<file path="config.mk">
export PLATFORM = ihp-sg13g2
export DESIGN_NAME = mips_control_unit
export DESIGN_NICKNAME = d
export VERILOG_FILES = /design/src/rtl/mips_control_unit.sv
export SDC_FILE = /design/constraint.sdc
export NUM_CORES = 1
export LEC_CHECK = 0
export ABC_CLOCK_PERIOD_IN_PS = 1300
export BUFFER_PORTS_ARGS = -buffer_cell sg13g2_buf_2
export CORE_MARGIN = 20
export CORE_UTILIZATION = 54
export CTS_BUF_LIST = sg13g2_buf_8 sg13g2_buf_16
export DETAILED_ROUTE_END_ITERATION = 7
export GPL_ROUTABILITY_DRIVEN = 0
export PLACE_DENSITY = 0.82
export SETUP_SLACK_MARGIN = 0.3
export SYNTH_ARGS = -nofsm -noshare
export SYNTH_HDL_FRONTEND = slang
export SYNTH_SLANG_ARGS = --single-unit
</file>
<file path="constraint.sdc">
create_clock -name clk -period 1.3 [get_ports clk]
set_input_delay 0.13 -clock clk [delete_from_list [all_inputs] [get_ports clk]]
set_output_delay 0.13 -clock clk [all_outputs]
set_load 0.01 [all_outputs]
</file>
<file path="src/rtl/mips_control_unit.sv">
// Multicycle Moore control unit for the MIPS datapath.
// State, wait counter and exception code are registered. Control outputs are
// decoded from the registered state. EQ and O only matter in BRANCH and in
// EXEC_R/EXEC_I.
//
// state      | meaning
// RESET      | sp <= 227, then start fetching
// FETCH      | drive PC to memory, ALU computes PC+4
// FETCH_WAIT | hold the fetch while memory settles
// IR_LOAD    | capture IR, PC <= PC+4
// DECODE     | ALUOut <= branch target, dispatch on opcode/funct
// EXEC_R     | R-type ALU op, overflow check for add/sub
// WB_R       | rd <= ALUOut
// EXEC_I     | addi, overflow check
// WB_I       | rt <= ALUOut
// ADDR       | ALUOut <= A + SE16 (load/store address)
// MEM_RD     | hold data address for the read
// WB_LW      | rt <= loaded word
// MEM_WR     | single write strobe
// BRANCH     | compare A/B, conditionally PC <= ALUOut
// LUI        | rt <= imm << 16
// JUMP       | PC <= jump target
// JAL        | ALUOut <= PC (return address)
// JAL_WB     | ra <= ALUOut, PC <= jump target
// JR         | PC <= A
// EXC        | EPC <= PC-4, present exception vector address
// EXC_WAIT   | hold vector address while memory settles
// EXC_LOAD   | PC <= handler address read from the vector
module mips_control_unit #(
  parameter int MEM_WAIT = 2
) (
  input  logic       clk,
  input  logic       reset,
  input  logic [5:0] opcode,
  input  logic [5:0] funct,
  input  logic       O,
  input  logic       EQ,
  output logic [1:0] excpControl,
  output logic [1:0] iord,
  output logic       memWrite,
  output logic       irWrite,
  output logic       regWrite,
  output logic [2:0] srcWrite,
  output logic [3:0] srcData,
  output logic [1:0] aluSrcA,
  output logic [1:0] aluSrcB,
  output logic [2:0] aluControl,
  output logic       aluOutControl,
  output logic [2:0] pcSource,
  output logic       pcWrite,
  output logic       epcControl,
  output logic [1:0] lsControl,
  output logic [4:0] state
);

  typedef enum logic [4:0] {
    S_RESET      = 5'd0,
    S_FETCH      = 5'd1,
    S_FETCH_WAIT = 5'd2,
    S_IR_LOAD    = 5'd3,
    S_DECODE     = 5'd4,
    S_EXEC_R     = 5'd5,
    S_WB_R       = 5'd6,
    S_EXEC_I     = 5'd7,
    S_WB_I       = 5'd8,
    S_ADDR       = 5'd9,
    S_MEM_RD     = 5'd10,
    S_WB_LW      = 5'd11,
    S_MEM_WR     = 5'd12,
    S_BRANCH     = 5'd13,
    S_LUI        = 5'd14,
    S_JUMP       = 5'd15,
    S_JAL        = 5'd16,
    S_JAL_WB     = 5'd17,
    S_JR         = 5'd18,
    S_EXC        = 5'd19,
    S_EXC_WAIT   = 5'd20,
    S_EXC_LOAD   = 5'd21
  } state_t;

  localparam logic [5:0] OP_R    = 6'h00;
  localparam logic [5:0] OP_J    = 6'h02;
  localparam logic [5:0] OP_JAL  = 6'h03;
  localparam logic [5:0] OP_BEQ  = 6'h04;
  localparam logic [5:0] OP_BNE  = 6'h05;
  localparam logic [5:0] OP_ADDI = 6'h08;
  localparam logic [5:0] OP_LUI  = 6'h0f;
  localparam logic [5:0] OP_LW   = 6'h23;
  localparam logic [5:0] OP_SW   = 6'h2b;
  localparam logic [5:0] FN_JR   = 6'h08;
  localparam logic [5:0] FN_ADD  = 6'h20;
  localparam logic [5:0] FN_SUB  = 6'h22;
  localparam logic [5:0] FN_AND  = 6'h24;

  // FETCH already counts as the first memory cycle, so FETCH_WAIT is one shorter.
  localparam logic [3:0] FW_LOAD = 4'(MEM_WAIT - 2);
  localparam logic [3:0] MW_LOAD = 4'(MEM_WAIT - 1);

  state_t     r_state;
  logic [3:0] r_cnt;
  logic [1:0] r_code;
  logic       w_add_sub;
  logic       w_take;

  assign w_add_sub = (funct == FN_ADD) || (funct == FN_SUB);
  assign w_take    = ((opcode == OP_BEQ) && EQ) || ((opcode == OP_BNE) && !EQ);
  assign state     = r_state;

  // State sequencing, memory-wait down-counter and exception-code latch.
  always_ff @(posedge clk) begin
    if (reset) begin
      r_state <= S_RESET;
      r_cnt   <= '0;
      r_code  <= '0;
    end else begin
      case (r_state)
        S_RESET: r_state <= S_FETCH;
        S_FETCH: begin
          if (MEM_WAIT > 1) begin
            r_state <= S_FETCH_WAIT;
            r_cnt   <= FW_LOAD;
          end else begin
            r_state <= S_IR_LOAD;
          end
        end
        S_FETCH_WAIT: begin
          if (r_cnt == 4'd0) r_state <= S_IR_LOAD;
          else               r_cnt   <= r_cnt - 4'd1;
        end
        S_IR_LOAD: r_state <= S_DECODE;
        S_DECODE: begin
          r_code <= 2'd0;
          case (opcode)
            OP_R: begin
              if (w_add_sub || (funct == FN_AND)) r_state <= S_EXEC_R;
              else if (funct == FN_JR)            r_state <= S_JR;
              else                                r_state <= S_EXC;
            end
            OP_ADDI:       r_state <= S_EXEC_I;
            OP_LW, OP_SW:  r_state <= S_ADDR;
            OP_BEQ, OP_BNE: r_state <= S_BRANCH;
            OP_LUI:        r_state <= S_LUI;
            OP_J:          r_state <= S_JUMP;
            OP_JAL:        r_state <= S_JAL;
            default:       r_state <= S_EXC;
          endcase
        end
        S_EXEC_R: begin
          if (O && w_add_sub) begin
            r_state <= S_EXC;
            r_code  <= 2'd1;
          end else begin
            r_state <= S_WB_R;
          end
        end
        S_EXEC_I: begin
          if (O) begin
            r_state <= S_EXC;
            r_code  <= 2'd1;
          end else begin
            r_state <= S_WB_I;
          end
        end
        S_ADDR: begin
          if (opcode == OP_LW) begin
            r_state <= S_MEM_RD;
            r_cnt   <= MW_LOAD;
          end else begin
            r_state <= S_MEM_WR;
          end
        end
        S_MEM_RD: begin
          if (r_cnt == 4'd0) r_state <= S_WB_LW;
          else               r_cnt   <= r_cnt - 4'd1;
        end
        S_JAL: r_state <= S_JAL_WB;
        S_EXC: begin
          r_state <= S_EXC_WAIT;
          r_cnt   <= MW_LOAD;
        end
        S_EXC_WAIT: begin
          if (r_cnt == 4'd0) r_state <= S_EXC_LOAD;
          else               r_cnt   <= r_cnt - 4'd1;
        end
        S_WB_R, S_WB_I, S_WB_LW, S_MEM_WR, S_BRANCH, S_LUI,
        S_JUMP, S_JAL_WB, S_JR, S_EXC_LOAD: r_state <= S_FETCH;
        default: r_state <= S_RESET;
      endcase
    end
  end

  // Control-word decode of the current state.
  always_comb begin
    excpControl   = 2'd0;
    iord          = 2'd0;
    memWrite      = 1'b0;
    irWrite       = 1'b0;
    regWrite      = 1'b0;
    srcWrite      = 3'd0;
    srcData       = 4'd0;
    aluSrcA       = 2'd0;
    aluSrcB       = 2'd0;
    aluControl    = 3'b000;
    aluOutControl = 1'b0;
    pcSource      = 3'd0;
    pcWrite       = 1'b0;
    epcControl    = 1'b0;
    lsControl     = 2'd0;
    case (r_state)
      S_RESET: begin regWrite = 1'b1; srcWrite = 3'd2; srcData = 4'd8; end
      S_FETCH, S_FETCH_WAIT: begin aluSrcB = 2'd1; aluControl = 3'b001; end
      S_IR_LOAD: begin
        irWrite = 1'b1; pcWrite = 1'b1; aluSrcB = 2'd1; aluControl = 3'b001;
      end
      S_DECODE: begin aluSrcB = 2'd3; aluControl = 3'b001; aluOutControl = 1'b1; end
      S_EXEC_R: begin
        aluSrcA = 2'd1; aluOutControl = 1'b1;
        case (funct)
          FN_SUB:  aluControl = 3'b010;
          FN_AND:  aluControl = 3'b011;
          default: aluControl = 3'b001;
        endcase
      end
      S_WB_R: begin regWrite = 1'b1; srcWrite = 3'd1; end
      S_EXEC_I, S_ADDR: begin
        aluSrcA = 2'd1; aluSrcB = 2'd2; aluControl = 3'b001; aluOutControl = 1'b1;
      end
      S_WB_I:   regWrite = 1'b1;
      S_MEM_RD: iord = 2'd1;
      S_WB_LW:  begin regWrite = 1'b1; srcData = 4'd1; end
      S_MEM_WR: begin iord = 2'd1; memWrite = 1'b1; end
      S_BRANCH: begin
        aluSrcA = 2'd1; aluControl = 3'b111;
        pcWrite = w_take; pcSource = w_take ? 3'd1 : 3'd0;
      end
      S_LUI:  begin regWrite = 1'b1; srcData = 4'd5; end
      S_JUMP: begin pcWrite = 1'b1; pcSource = 3'd2; end
      S_JAL:  aluOutControl = 1'b1;
      S_JAL_WB: begin
        regWrite = 1'b1; srcWrite = 3'd4; pcWrite = 1'b1; pcSource = 3'd2;
      end
      S_JR: begin aluSrcA = 2'd1; pcWrite = 1'b1; end
      S_EXC: begin
        aluSrcB = 2'd1; aluControl = 3'b010; epcControl = 1'b1;
        iord = 2'd2; excpControl = r_code;
      end
      S_EXC_WAIT: begin iord = 2'd2; excpControl = r_code; end
      S_EXC_LOAD: begin lsControl = 2'd2; pcSource = 3'd4; pcWrite = 1'b1; end
      default: ;
    endcase
  end

endmodule

</file>
==> impl_metrics.yaml, run 1 <==
clock_network:
  htreeDepth: 1
  cts_buffers: 3
  clk_transition_reported_paths_ns: 0.03
  root_buffer: "buf_8"
  insertion_delay_ns: 0.13
  cts_max_path_buffers: 2
  cts_tree: "done"
  clock-sinks: 10
timing:
  finalHoldViolations: 0
  slew_headroom: 0.880
  drv_fanout: 0
  finalMaxSlewViolations: 0
  rsz0062_at_grt: "true"
  clock-skew-final_ns: 0.00355
  worstMarginPinSlew_ns: 0.301
  fmax_mhz: 771
  setup_violations: 0
  fin_crit_ns: 1.30
  finalCritPeriodShare: 0.997
synthesis:
  synthCells: 232
  yosys_warnings: 1
  synth-xor-area-share: 0.0173
  yosys-mux-area-fraction: 0.0144
  synth-main-ff-cell: "dfrbpq_1"
  synthSimpleGateAreaFrac: 0.449
  yosysUniqueCellTypes: 33
  synth_comb_area_leader: "simple AND/OR/NAND/NOR gates"
  yosysSeqAreaShare: 0.194
  syn_area_per_cell_sq_um: 10.9
  ys_ff_latch: 10
  synth_area_sq_um: 2520
  synth-compound-area-share: 0.233
critical_path:
  worstPathRequired_ns: 1.30
  critPathSlowestCell: "o21ai_1"
  crit_path_cell_trace: "nand2b_1 > or2_1 > a21oi_2 > o21ai_1 > buf_1 > nor2b_2 > nor3_2"
  start_kind: "flop"
  crit_arrival_ns: 1.30
  slowest_delay_ns: 0.27
  worstRegToRegCells: 7
  worstPathMaxFanout: 7
  endpoint_kind: "flop"
  crit_type: "flop to flop"
drt:
  drt_wl_total_microns: 11600
  drt-initial-drc-count: 276
  drtAntennaViolNets: 0
  dr.pass1.iters: 4
  viasPerCell: 6.92
  drcViolationCount: 0
  wire_per_inst_microns: 31.4
  vias: 2552
final_layout:
  fin_nets: 387
  fin_util: 0.932
  diodes: 0
  mostFrequentLayoutCells: "buf_1 (64), buf_2 (61), o21ai_1 (25)"
  mostFrequentLayoutCell: "buf_1"
  drive_gt1_frac: 0.358
  area_delta_synth_final_pct: 61.7
power:
  power_leakage_nw: 66.2
  irDropWorstVdd_mv: 9.41
  p_total_mw: 3.17
  p_per_area_nw_per_um2: 776
grt:
  overflow: 0
  grt_max_degree: 9
  grt_busiest_layer: "Metal2"
  grt_pass1_vias: 2060
  metal2_usage: 0.276
  grt_use_total: 0.101
  grt_pass1_wl_microns: 13400
  metal4_usage: 0.00769
  grt_use_metal3: 0.139
  antenna_found_initial: 0
hold_path:
  hold_path.class: "input pin to flop"
  min_delay_path_depth: 2
status:
  status: "finished clean"
placement:
  hpwl_microns: 5370
  port_buffers: 45
floorplan:
  taps: 0
  dieArea_sq_um: 11700
  dieHeight_microns: 108
  die_w_microns: 108
  core_area_sq_um: 4380
  rows: 17
  ios: 50
  initial_core_util: 0.576
job:
  max_cap_viol_count: 0
[kinds of logic after synthesis]
kind of cell              count (synthesis)
AOI/OAI and AO/OA                        61
xor gates and xnor gates                  3
buffers and inverters                    27
DFF                                      10
muxes                                     2
other                                     2
and+or+nand+nor                         127
[layout make-up]
class	count	area, sq um
inverter	8	50.8
timing repair buffer	141	1370
fill	101	299
clock buffer	3	70.8
multi-input combinational	193	1990
sequential	10	499
tie	14	102
[metal layers]
layer | part of all wire | wire, microns
Metal5 | 0.0076 | 88
Metal4 | 0.20 | 2280
Metal3 | 0.39 | 4570
Metal2 | 0.40 | 4640
[synthesized netlist by cell type, drive strengths merged, types with 3 or more instances]
cell / instances / area (sq um)
a21oi: 28 / 259
a221oi: 3 / 43.5
a22oi: 3 / 32.5
and2: 8 / 72.6
and3: 3 / 38.1
buf: 19 / 176
dfrbpq: 10 / 490
inv: 8 / 43.5
nand2: 19 / 138
nand2b: 12 / 114
nor2: 29 / 210
nor2b: 17 / 165
nor3: 19 / 180
nor4: 4 / 43.5
o21ai: 25 / 227
or2: 8 / 72.6
[metrics by stage]
step                      cells  worst slack, ns  instance area, sq um  setup TNS [ns]  hold slack [ns]
after floorplan             244            0.196                  2640               0            0.255
after global placement      296            0.136                  3060               0            0.259
after detailed placement    296            0.113                  3060               0            0.261
after CTS                   337            0.143                  3670               0            0.127
after global routing        369          -0.0467                  4080          -0.147            0.137
final                       369          0.00349                  4080               0            0.137
[sequential cells by signal (all words and copies together), names as in the netlist]
| signal | count |
|---|---|
| r_cnt | 4 |
| r_code | 1 |
| state | 5 |
[critical path: cells and delay by family, from the launching register on]
kind	cells	cell delay, ns
AO/OA/AOI/OAI	2	0.36
flip-flops	1	0.24
AND/OR/NAND/NOR	4	0.41
buffers and inverters	1	0.16
[where the power goes]
part / switching [mW] / total [mW] / internal [mW]
logic: 1.20 / 2.26 / 1.05
clock network: 0.0896 / 0.260 / 0.170
registers: 0.102 / 0.651 / 0.550
total: 1.40 / 3.17 / 1.77
[path summary, 6_finish.rpt]
path / from / to / slack (ns)
worst min-delay path: reset / r_code[0]$_SDFFE_PP0P_ / 0.14
worst min register to register: r_code[0]$_SDFFE_PP0P_ / r_code[0]$_SDFFE_PP0P_ / 0.30
worst max register to register: state[3]$_SDFFE_PP0P_ / r_cnt[0]$_SDFFE_PP0P_ / 0.003
worst max-delay path: state[3]$_SDFFE_PP0P_ / r_cnt[0]$_SDFFE_PP0P_ / 0.003
[repair_timing]
item,in CTS,in global routing
hold buffers,0,0
setup buffers,38,32
setup endpoints to repair,35,35
gates resized for setup,50,33
pin swaps,17,18
No activity file was read; power rests on OpenSTA's default activity.
==> run 2, diff against run 1 <==
--- a/config.mk
+++ b/config.mk
@@ -5,14 +5,14 @@
 export SDC_FILE = /design/constraint.sdc
 export NUM_CORES = 1
 export LEC_CHECK = 0
-export ABC_CLOCK_PERIOD_IN_PS = 1300
+export ABC_CLOCK_PERIOD_IN_PS = 1700
 export BUFFER_PORTS_ARGS = -buffer_cell sg13g2_buf_2
 export CORE_MARGIN = 20
-export CORE_UTILIZATION = 54
+export CORE_UTILIZATION = 55
 export CTS_BUF_LIST = sg13g2_buf_8 sg13g2_buf_16
 export DETAILED_ROUTE_END_ITERATION = 7
 export GPL_ROUTABILITY_DRIVEN = 0
-export PLACE_DENSITY = 0.82
+export PLACE_DENSITY = 0.83
 export SETUP_SLACK_MARGIN = 0.3
 export SYNTH_ARGS = -nofsm -noshare
 export SYNTH_HDL_FRONTEND = slang
==> constraint.sdc (replaced) <==
create_clock -name clk -period 1.7 [get_ports clk]
set_input_delay 0.17 -clock clk [delete_from_list [all_inputs] [get_ports clk]]
set_output_delay 0.17 -clock clk [all_outputs]
set_load 0.01 [all_outputs]
==> run 2 against run 1 <==
  * Clock power shrank 27%
  * Utilization shrank 22 points
  * Power shrank 47%
  * Largest power group unchanged
  * Register-to-register slack gained 0.38 ns
  * Wire length shrank 44%
  * Highest routed layer is now Metal4
==> impl_metrics.yaml, run 2 (synthesized netlist as in run 1, its figures left out) <==
status:
  status: "finished clean"
power:
  intPower_mw: 0.991
  p_total_mw: 1.68
  power_leakage_nw: 91.4
  irDropWorstVdd_mv: 4.05
  p_comb_frac: 0.609
  p_seq_frac: 0.279
  power.switching_mw: 0.690
  switching_share: 0.410
  clkPwrFrac: 0.112
  p_per_area_nw_per_um2: 547
drt:
  drt-initial-drc-count: 167
  wire_per_inst_microns: 22.3
  metal4_length_microns: 421
  drcViolationCount: 0
  drtAntennaViolNets: 0
  vias: 1763
  viasPerCell: 6.06
  wl_metal2_microns: 3420
  wl_metal3_microns: 2660
  drt_wl_total_microns: 6500
  dr.pass1.iters: 4
placement:
  post_dp_cell_area_sq_um: 2970
  port_buffers: 45
  dp_cells: 287
  hpwl_microns: 5300
  place_ws_ns: 0.379
hold_path:
  min_delay_path_depth: 2
  hold_path.class: "input pin to flop"
  min_from: "reset"
  min_to: "state[3]$_SDFFE_PP0P_"
grt:
  metal4_usage: 0
  grt_use_total: 0.0788
  grt_busiest_layer: "Metal2"
  grt_pass1_vias: 1700
  grt_use_metal3: 0.115
  antenna_found_initial: 0
  grt_pass1_wl_microns: 10200
  metal2_usage: 0.213
  overflow: 0
  grt_max_degree: 9
final_layout:
  area_delta_synth_final_pct: 21.9
  finish.instance_area_sq_um: 3080
  largest_register_ffs: 5
  mostFrequentLayoutCell: "buf_2"
  diodes: 0
  mostFrequentLayoutCells: "buf_2 (49), nor2_1 (29), a21oi_1 (27)"
  multi_input_area_sq_um: 1800
  drive_gt1_frac: 0.213
  num-fill-cells: 247
  fin_util: 0.712
  fin_nets: 309
  fin_cells: 291
  regArea_sq_um: 492
floorplan:
  ios: 50
  dieArea_sq_um: 11600
  core_area_sq_um: 4320
  die_w_microns: 108
  initial_core_util: 0.584
  rows: 17
  taps: 0
  dieHeight_microns: 108
timing:
  fin_crit_ns: 1.33
  worst_hold_slack_ns: 0.205
  finalCritPeriodShare: 0.784
  finalHoldViolations: 0
  setup_violations: 0
  clock-skew-final_ns: 0.000512
  finalMaxSlewViolations: 0
  slew_headroom: 0.888
  rsz0062_at_grt: "false"
  worstMarginPinSlew_ns: 0.281
  worst_slack_ns: 0.368
  drv_fanout: 0
  fmax_mhz: 751
  fin_tns_setup_ns: 0
critical_path:
  crit_type: "flop to primary output"
  crit_arrival_ns: 1.16
  r2r_slack_ns: 0.38
  endpoint_kind: "primary output"
  worstPathRequired_ns: 1.53
  r2r_start: "state[4]$_SDFFE_PP0P_"
  worstRegToRegCells: 6
  regToRegEndpoint: "r_cnt[2]$_SDFFE_PP0P_"
  worstPathMaxFanout: 8
  start_kind: "flop"
clock_network:
  root_buffer: "buf_8"
  insertion_delay_ns: 0.12
  clk_transition_reported_paths_ns: 0.02
  cts_buffers: 3
  htreeDepth: 1
  postCtsHoldBufs: 0
  clock-sinks: 10
  cts_tree: "done"
  cts_max_path_buffers: 2
job:
  max_cap_viol_count: 0
==> run 2: cell types whose count changed in the layout (fill, tap and decap cells not counted), moves of 9 or more <==
cell and delta:
buf_1 -53, buf_8 -13, buf_2 -12, nor2_1 +12, nor2_2 -12, nor3_1 +9, nor3_2 -9
==> run 2: final cells by class <==
class	instances	area share
Multi-Input combinational cell	193	0.585
Timing Repair Buffer	63	0.185
Sequential cell	10	0.160
Tie cell	14	0.0330
Clock buffer	3	0.0230
Inverter	8	0.0142
==> run 2: how the worst max path moves through the flow <==
stage	end	slack, ns	start
4_1_cts	epcControl	0.30	state[4]$_SDFFE_PP0P_
6_report	aluOutControl	0.37	state[3]$_SDFFE_PP0P_
3_3_place_gp	r_cnt[1]$_SDFFE_PP0P_	0.42	state[1]$_SDFFE_PP0P_
2_1_floorplan	r_cnt[2]$_SDFFE_PP0P_	0.54	state[4]$_SDFFE_PP0P_
5_1_grt	aluOutControl	0.29	state[3]$_SDFFE_PP0P_
3_5_place_dp	r_cnt[1]$_SDFFE_PP0P_	0.38	state[1]$_SDFFE_PP0P_
==> run 2: worst max-delay path, stage by stage (launching register included) <==
cell      delay, ns
dfrbpq_1       0.27
buf_4          0.17
nor2b_1        0.12
and2_1         0.15
o21ai_1        0.08
a21oi_1        0.09
or2_1          0.08
buf_2          0.08
==> run 2: layer usage <==
metal | vias to the layer above | share of wire
Metal5 | - | 0
Metal4 | 0 | 0.065
Metal3 | 79 | 0.41
Metal2 | 782 | 0.53
Metal1 | 902 | -
==> run 2: power groups by stage <==
stage                     Combinational [mW]  Clock, mW  Sequential, mW
after floorplan                        0.699          0           0.457
after CTS                               1.00      0.190           0.465
after global routing                    1.12      0.199           0.477
after detailed placement               0.981          0           0.467
after global placement                 0.975          0           0.464
final                                   1.02      0.189           0.468
==> run 2: timing repair <==
item	4_1_cts	5_1_grt
setup buffers	1	0
cloned	0	0
setup endpoints to repair	3	19
resized for setup	0	8
endpoints found under the hold margin	0	0
